### config.mk
export PLATFORM = asap7
export DESIGN_NAME = log_db_scaler
export DESIGN_NICKNAME = d
export VERILOG_FILES = /design/src/rtl/log_db_scaler.sv
export SDC_FILE = /design/constraint.sdc
export NUM_CORES = 2
export LEC_CHECK = 0
export BUFFER_PORTS_ARGS = -buffer_cell BUFx2_ASAP7_75t_R
export CORE_MARGIN = 1.2
export CORE_UTILIZATION = 35
export CORNER = BC
export CTS_CLUSTER_SIZE = 24
export DETAILED_ROUTE_END_ITERATION = 6
export PLACE_DENSITY_LB_ADDON = 0.2
export SYNTH_ARGS = -nofsm -noshare
export SYNTH_HDL_FRONTEND = slang
export SYNTH_SLANG_ARGS = --single-unit
### constraint.sdc
# times in ps, capacitances in fF
create_clock -name i_clk -period 1730 [get_ports i_clk]
set_clock_uncertainty 5 [all_clocks]
set_input_delay 259.5 -clock i_clk [delete_from_list [all_inputs] [get_ports i_clk]]
set_output_delay 259.5 -clock i_clk [all_outputs]
set_load 5 [all_outputs]
### src/rtl/log_db_scaler.sv
// Scales the fix32_24 ln() stream by COEF (Q4.28, default 10/ln10 -> dB), rounds half up,
// and queues results in a show-ahead FIFO. Define LOG_DB_SAT_EN to clamp instead of wrap.
module log_db_scaler #(
   parameter logic [31:0] COEF      = 32'd1165800373,
   parameter int unsigned COEF_FRAC = 28,
   parameter int unsigned DEPTH     = 8,
   parameter int unsigned LW        = $clog2(DEPTH) + 1
) (
   input  logic          i_clk,
   input  logic          i_arst,
   input  logic          i_valid_in,
   input  logic [31:0]   i_data_in,
   output logic          o_valid_out,
   input  logic          i_ready,
   output logic [31:0]   o_data_out,
   output logic [LW-1:0] o_level,
   output logic          o_overflow,
   input  logic          i_clr_ovf
);

   localparam int unsigned AW = $clog2(DEPTH);
   localparam logic signed [63:0] RND = 64'sd1 <<< (COEF_FRAC - 1);

   logic               s1_valid;
   logic signed [31:0] s1_data;
   logic               s2_valid;
   logic signed [63:0] s2_prod;
   logic               s3_valid;
   logic        [31:0] s3_data;

   logic signed [63:0] mul_a;
   logic signed [63:0] mul_b;
   logic        [31:0] r32;

   logic [31:0]   mem [DEPTH];
   logic [LW-1:0] wr_ptr;
   logic [LW-1:0] rd_ptr;
   logic [LW-1:0] rd_nxt;
   logic [LW-1:0] level_nxt;
   logic [31:0]   head_nxt;
   logic          full;
   logic          pop;
   logic          push;
   logic          drop;

   always_comb begin
      mul_a = {{32{s1_data[31]}}, s1_data};
      mul_b = {32'b0, COEF};
   end

`ifdef LOG_DB_SAT_EN
   localparam logic signed [63:0] MAX32 = 64'sd2147483647;
   localparam logic signed [63:0] MIN32 = -64'sd2147483648;
   logic signed [63:0] rounded;

   always_comb begin
      rounded = (s2_prod + RND) >>> COEF_FRAC;
      if (rounded > MAX32)
         r32 = 32'h7FFF_FFFF;
      else if (rounded < MIN32)
         r32 = 32'h8000_0000;
      else
         r32 = rounded[31:0];
   end
`else
   always_comb begin
      r32 = 32'((s2_prod + RND) >>> COEF_FRAC);
   end
`endif

   always_ff @(posedge i_clk or posedge i_arst) begin
      if (i_arst) begin
         s1_valid <= 1'b0;
         s1_data  <= '0;
         s2_valid <= 1'b0;
         s2_prod  <= '0;
         s3_valid <= 1'b0;
         s3_data  <= '0;
      end else begin
         s1_valid <= i_valid_in;
         if (i_valid_in)
            s1_data <= i_data_in;
         s2_valid <= s1_valid;
         s2_prod  <= mul_a * mul_b;
         s3_valid <= s2_valid;
         s3_data  <= r32;
      end
   end

   // A full FIFO still accepts a push when the head is popped in the same cycle.
   always_comb begin
      full = (o_level == LW'(DEPTH));
      pop  = o_valid_out & i_ready;
      push = s3_valid & (~full | pop);
      drop = s3_valid & full & ~pop;

      level_nxt = o_level;
      if (push && !pop)
         level_nxt = o_level + LW'(1);
      else if (pop && !push)
         level_nxt = o_level - LW'(1);

      rd_nxt = pop ? rd_ptr + LW'(1) : rd_ptr;

      // Writing into an empty (or just-drained) FIFO bypasses memory into the head register.
      if (push && (o_level - LW'(pop)) == '0)
         head_nxt = s3_data;
      else
         head_nxt = mem[rd_nxt[AW-1:0]];
   end

   always_ff @(posedge i_clk) begin
      if (push)
         mem[wr_ptr[AW-1:0]] <= s3_data;
   end

   always_ff @(posedge i_clk or posedge i_arst) begin
      if (i_arst) begin
         wr_ptr      <= '0;
         rd_ptr      <= '0;
         o_level     <= '0;
         o_valid_out <= 1'b0;
         o_data_out  <= '0;
         o_overflow  <= 1'b0;
      end else begin
         if (push)
            wr_ptr <= wr_ptr + LW'(1);
         rd_ptr      <= rd_nxt;
         o_level     <= level_nxt;
         o_valid_out <= (level_nxt != '0);
         if (level_nxt != '0)
            o_data_out <= head_nxt;
         if (drop)
            o_overflow <= 1'b1;
         else if (i_clr_ovf)
            o_overflow <= 1'b0;
      end
   end

endmodule

Yosys cells after proc, flatten, opt, wreduce, memory -nomap -nowiden
Memory sizes are Yosys's and may differ from the RTL's.
Cells that the tools add are included.
{"block": "totals", "regBits": 173, "ram_bits": 256, "output_inout_bits": 38, "elab_cells": 45, "memories": 1}
{"block": "op_classes", "add_sub_neg": 6, "n_mul": 1, "n_eq_ne": 1, "n_mux": 8, "n_bitwise": 7, "n_reduce_logical": 8}
{"name": "mem", "depth": 8, "word_bits": 32, "read_ports": 1, "rd_clocked_by_memory_dff": 0, "write_ports": 1, "line_no": "35", "rtl": "logic [31:0] mem [DEPTH];"}
{"cell": "$add 60x29->60 const B", "count": 1}
{"cell": "$mul 32x32->60 const B", "count": 1}
{"cell": "$mux 32", "count": 1}
{"cell": "$add 4x1->4 const B", "count": 3}
{"cell": "$mux 4", "count": 2}
{"cell": "$and 1x1->1", "count": 4}
{"cell": "$eq 4x4->1 const B", "count": 1}
{"cell": "$logic_not 4->1", "count": 1}
{"cell": "$mux 1", "count": 4}
{"cell": "$reduce_bool 4->1", "count": 1}
{"cell": "$sub 4x1->4", "count": 1}
{"cell": "$sub 4x1->4 const B", "count": 1}
{"cell": "$logic_and 1x1->1", "count": 3}
{"cell": "$mux 3", "count": 1}
{"cell": "$logic_not 1->1", "count": 2}
{"cell": "$not 1->1", "count": 2}
{"cell": "$reduce_bool 2->1", "count": 1}
{"cell": "$or 1x1->1", "count": 1}

Depth between registers and ports, before layout
{"block": "depth", "ltp_word": 9, "depth_mapped": 28, "ltp_nobuf": 26}

Worst setup path after synthesis
No wires, ideal clock.
{"block": "synth_path", "path_type": "register to register", "start": "register s1_data[27]", "end": "register s2_prod[47]", "setup_ps": 14.7, "t_arrival_ps": 763.9, "setup_slack_ps": 946.4, "path_stages_with_launch": 28, "period_less_slack_ps": 783.6, "cell_sequence": "DFFASRHQNx1 BUFx2 BUFx2 BUFx2 OR2x2 FAx1 INVx1 FAx1 INVx1 FAx1 FAx1 INVx1 FAx1 INVx1 FAx1 INVx1 FAx1 XOR2x2 AND2x2 AND3x1 AND2x2 AND3x1 INVx1 OA21x2 OAI21x1 AOI221x1 OA21x2 XNOR2x2"}
{"block": "synth_via", "elab_chain_cells": 1}
{"element": "from (decl)", "line_no": "25", "rtl": "logic signed [31:0] s1_data;"}
{"element": "from (signal assigned)", "line_no": "82", "rtl": "s1_data <= i_data_in;"}
{"element": "$mul 32x32->60", "line_no": "84", "rtl": "s2_prod <= mul_a * mul_b;"}
{"element": "to (signal assigned)", "line_no": "84"}
{"element": "to (decl)", "line_no": "27", "rtl": "logic signed [63:0] s2_prod;"}
No other way between the ends.
A chain may end at the register's enable or synchronous reset.

Worst setup path after layout
{"block": "layout_path", "start": "register s1_data[17]", "end": "register s2_prod[55]"}
The elaborated chain is that of the path after synthesis.

==> impl_results.md <==
* Slew Viols, Final at 0
* Worst Path Required at 1785 ps
* Post-CTS Resized at 0
* Synth top area share at 0.172
* Ant diodes at 0
* Port bufs at 74
* Most common cell in the netlist: INVx1
* Core Area at 1540 sq um
* Post-Syn Instances at 4271
* Filler instances at around 7500
* Cell Rows at 145
* Via/cell ratio at around 7.4
* Asr flop ratio synth at 0.360
* CTS buffer count at 24
* Post-synthesis cell type count at 44
* Slew margin rel. at 0.214
* Hold_buf cts at 0
* Minimum clock period at 871 ps
* DRT M2 WL at about 5400 microns
* WP data arrival at about 900 ps
* Vias at around 35000
* Synth warn at 1
* Seq cells post-synth at 400
* Wirelength per Cell at 2.75 microns
* M4 routed wirelength at around 950 microns
* DRC errors left at 0
* Synth Cell Area at 541 sq um
* Worst-Skew Late Latency at 82 ps
* Fmax at between 1 and 1.5 GHz
* Unrepaired setup endpoints after global routing: no
* Crit Path Max Fanout at 19
* TNS Setup at 0 ps
* Register area share after synthesis at 0.239
* DP HPWL at 9290 microns
* Final hold violations at 0
* H-tree level count at 1
* Iter 0 DRT Violations at 816
* Max-cap violation count at 0
* Clk sinks at 400
* # setup viols final at 0
* First-pass GRT wire length at 19300 microns
* Avg Cell Area, Syn at roughly 0.13 sq um
* M3 wire len at about 6300 microns
* Antenna-violating nets left at 0
* DRT Wirelength at 12800 microns
* Final Cycle Share at 0.503
* Ranking of synthesized cells by area: FAx1 (17%), DFFHQNx1 (14%), DFFASRHQNx1 (10%), AND2x2 (8.2%), XNOR2x2 (7.4%)
* Path type of the worst min-delay path: flip-flop to flip-flop
* Multi-input gate area at 362 sq um
* Share of layout cells above drive strength 1 at 0.356
* Io pins at 75
* Area Growth Syn to Fin at 2.99%
* FF/Latch Area at around 130 sq um
* Post-synth top area cell: FAx1
* Status: completed
* Dominant synthesized flop cell: DFFHQNx1
* Initial Util at 0.352
* Largest net degree at the start of global routing at 125
* Setup CP Type: flip-flop to flip-flop
* Clk slew on worst S/H paths at 16 ps
* # Post-CTS Setup Buffers at 0
* Drt pass-1 iters at 5
* Number of global-route vias before repair at 31183
* Nets at approximately 4800
* Routability cong. at between 0.6 and 0.7
* Die footprint at 1740 sq um
* Die Ht at ~42 microns
* Synth top cells by count: INVx1 (704), AND2x2 (506), FAx1 (455)
* Setup crit end kind: flip-flop
* CTS max path bufs at 3
* Hold Slack at roughly 22 ps
* Slew @ Worst Pin at between 200 and 300 ps
* CTS tree: built
* Startpoint types: flip-flop
* Die W at 41.7 microns
* GRT Total Usage at 0.0879
* Grt ovf at 0
* Root Driver: BUFx8
## layout by cell type, fill, tap and decap left out, types with 93 or more instances in the layout
master | netlist | final
OA211x2 | 125 | 125
DFFASRHQNx1 | 144 | 144
XNOR2x2 | 249 | 249
OA21x2 | 93 | 93
AND3x1 | 112 | 112
INVx1 | 704 | 702
OR2x2 | 117 | 117
NAND2x1 | 138 | 138
DFFHQNx1 | 256 | 256
OR3x1 | 161 | 161
XOR2x2 | 188 | 188
FAx1 | 455 | 455
AO21x1 | 147 | 147
NOR2x1 | 114 | 114
TIEHIx1 | 1 | 144
AOI21x1 | 292 | 292
AND2x2 | 506 | 506
## area by class of cell
cell class,instances,area share
tap,363,0.0190
tie,144,0.0113
clock buffer,34,0.0155
multi-input combinational,2905,0.649
inverter,704,0.0554
sequential,400,0.232
timing repair buffer,100,0.0140
clock inverter,10,0.00338
## per-layer routing
layer	global-route usage	share of wire	vias to the layer above
M1	-	-	12204
M7	0	0	-
M4	0.0148	0.074	86
M6	0	0	0
M5	0.00796	0.012	0
M2	0.225	0.42	20559
M3	0.179	0.49	1655
## final timing paths
kind	startpoint	end	slack (ps)	depth (start not counted)
worst min-delay path	s2_valid	s3_valid	22	1
worst min register to register	s2_valid	s3_valid	22	1
min in group asynchronous	i_arst	s1_data[1]	200	3
max in group asynchronous	i_arst	o_data_out[29]	1351	4
worst max-delay path	s1_data[17]	s2_prod[55]	859	26
worst max register to register	s1_data[17]	s2_prod[55]	859	26
## metrics by stage
step / cells / cell area [sq um] / setup WS (ps) / utilization
2_1_floorplan: 4414 / 547 / 946 / -
3_3_place_gp: 4616 / 546 / 865 / 0.355
3_5_place_dp: 4616 / 546 / 862 / 0.355
4_1_cts: 4660 / 557 / 862 / 0.362
5_1_grt: 4660 / 557 / 821 / 0.362
6_report: 4660 / 557 / 859 / 0.362
## logic make-up after synthesis
group,share of synthesized area
xor+xnor,0.130
other cells,0.0000809
simple gates,0.197
buf+inv,0.0922
fa+ha+maj,0.191
flops,0.239
compound gates,0.150
## worst max-delay path, stage by stage, from the launching register on
cell and delay [ps]:
DFFASRHQNx1 107, INVx1 72, AND2x2 33, XNOR2x2 22, XNOR2x2 26, FAx1 30
INVx1 14, FAx1 43, INVx1 18, FAx1 35, INVx1 16, FAx1 34
INVx1 15, FAx1 31, INVx1 15, FAx1 79, XOR2x2 47, AND2x2 20
AND3x1 21, AND2x2 17, AND3x1 17, INVx1 6, OA21x2 19, OAI21x1 15
AOI221x1 37, OA21x2 27, XNOR2x2 20
## sequential cells by signal (all words and copies together), names as in the netlist
signal	count
s3_valid	1
o_overflow	1
o_level	4
s2_valid	1
s3_data	32
s1_data	32
s2_prod	33
rd_ptr	3
o_data_out	32
wr_ptr	3
s1_valid	1
mem	256
o_valid_out	1
Power is not shown: default switching activity piles up to over one toggle a cycle in this logic, so the estimate is an artifact.
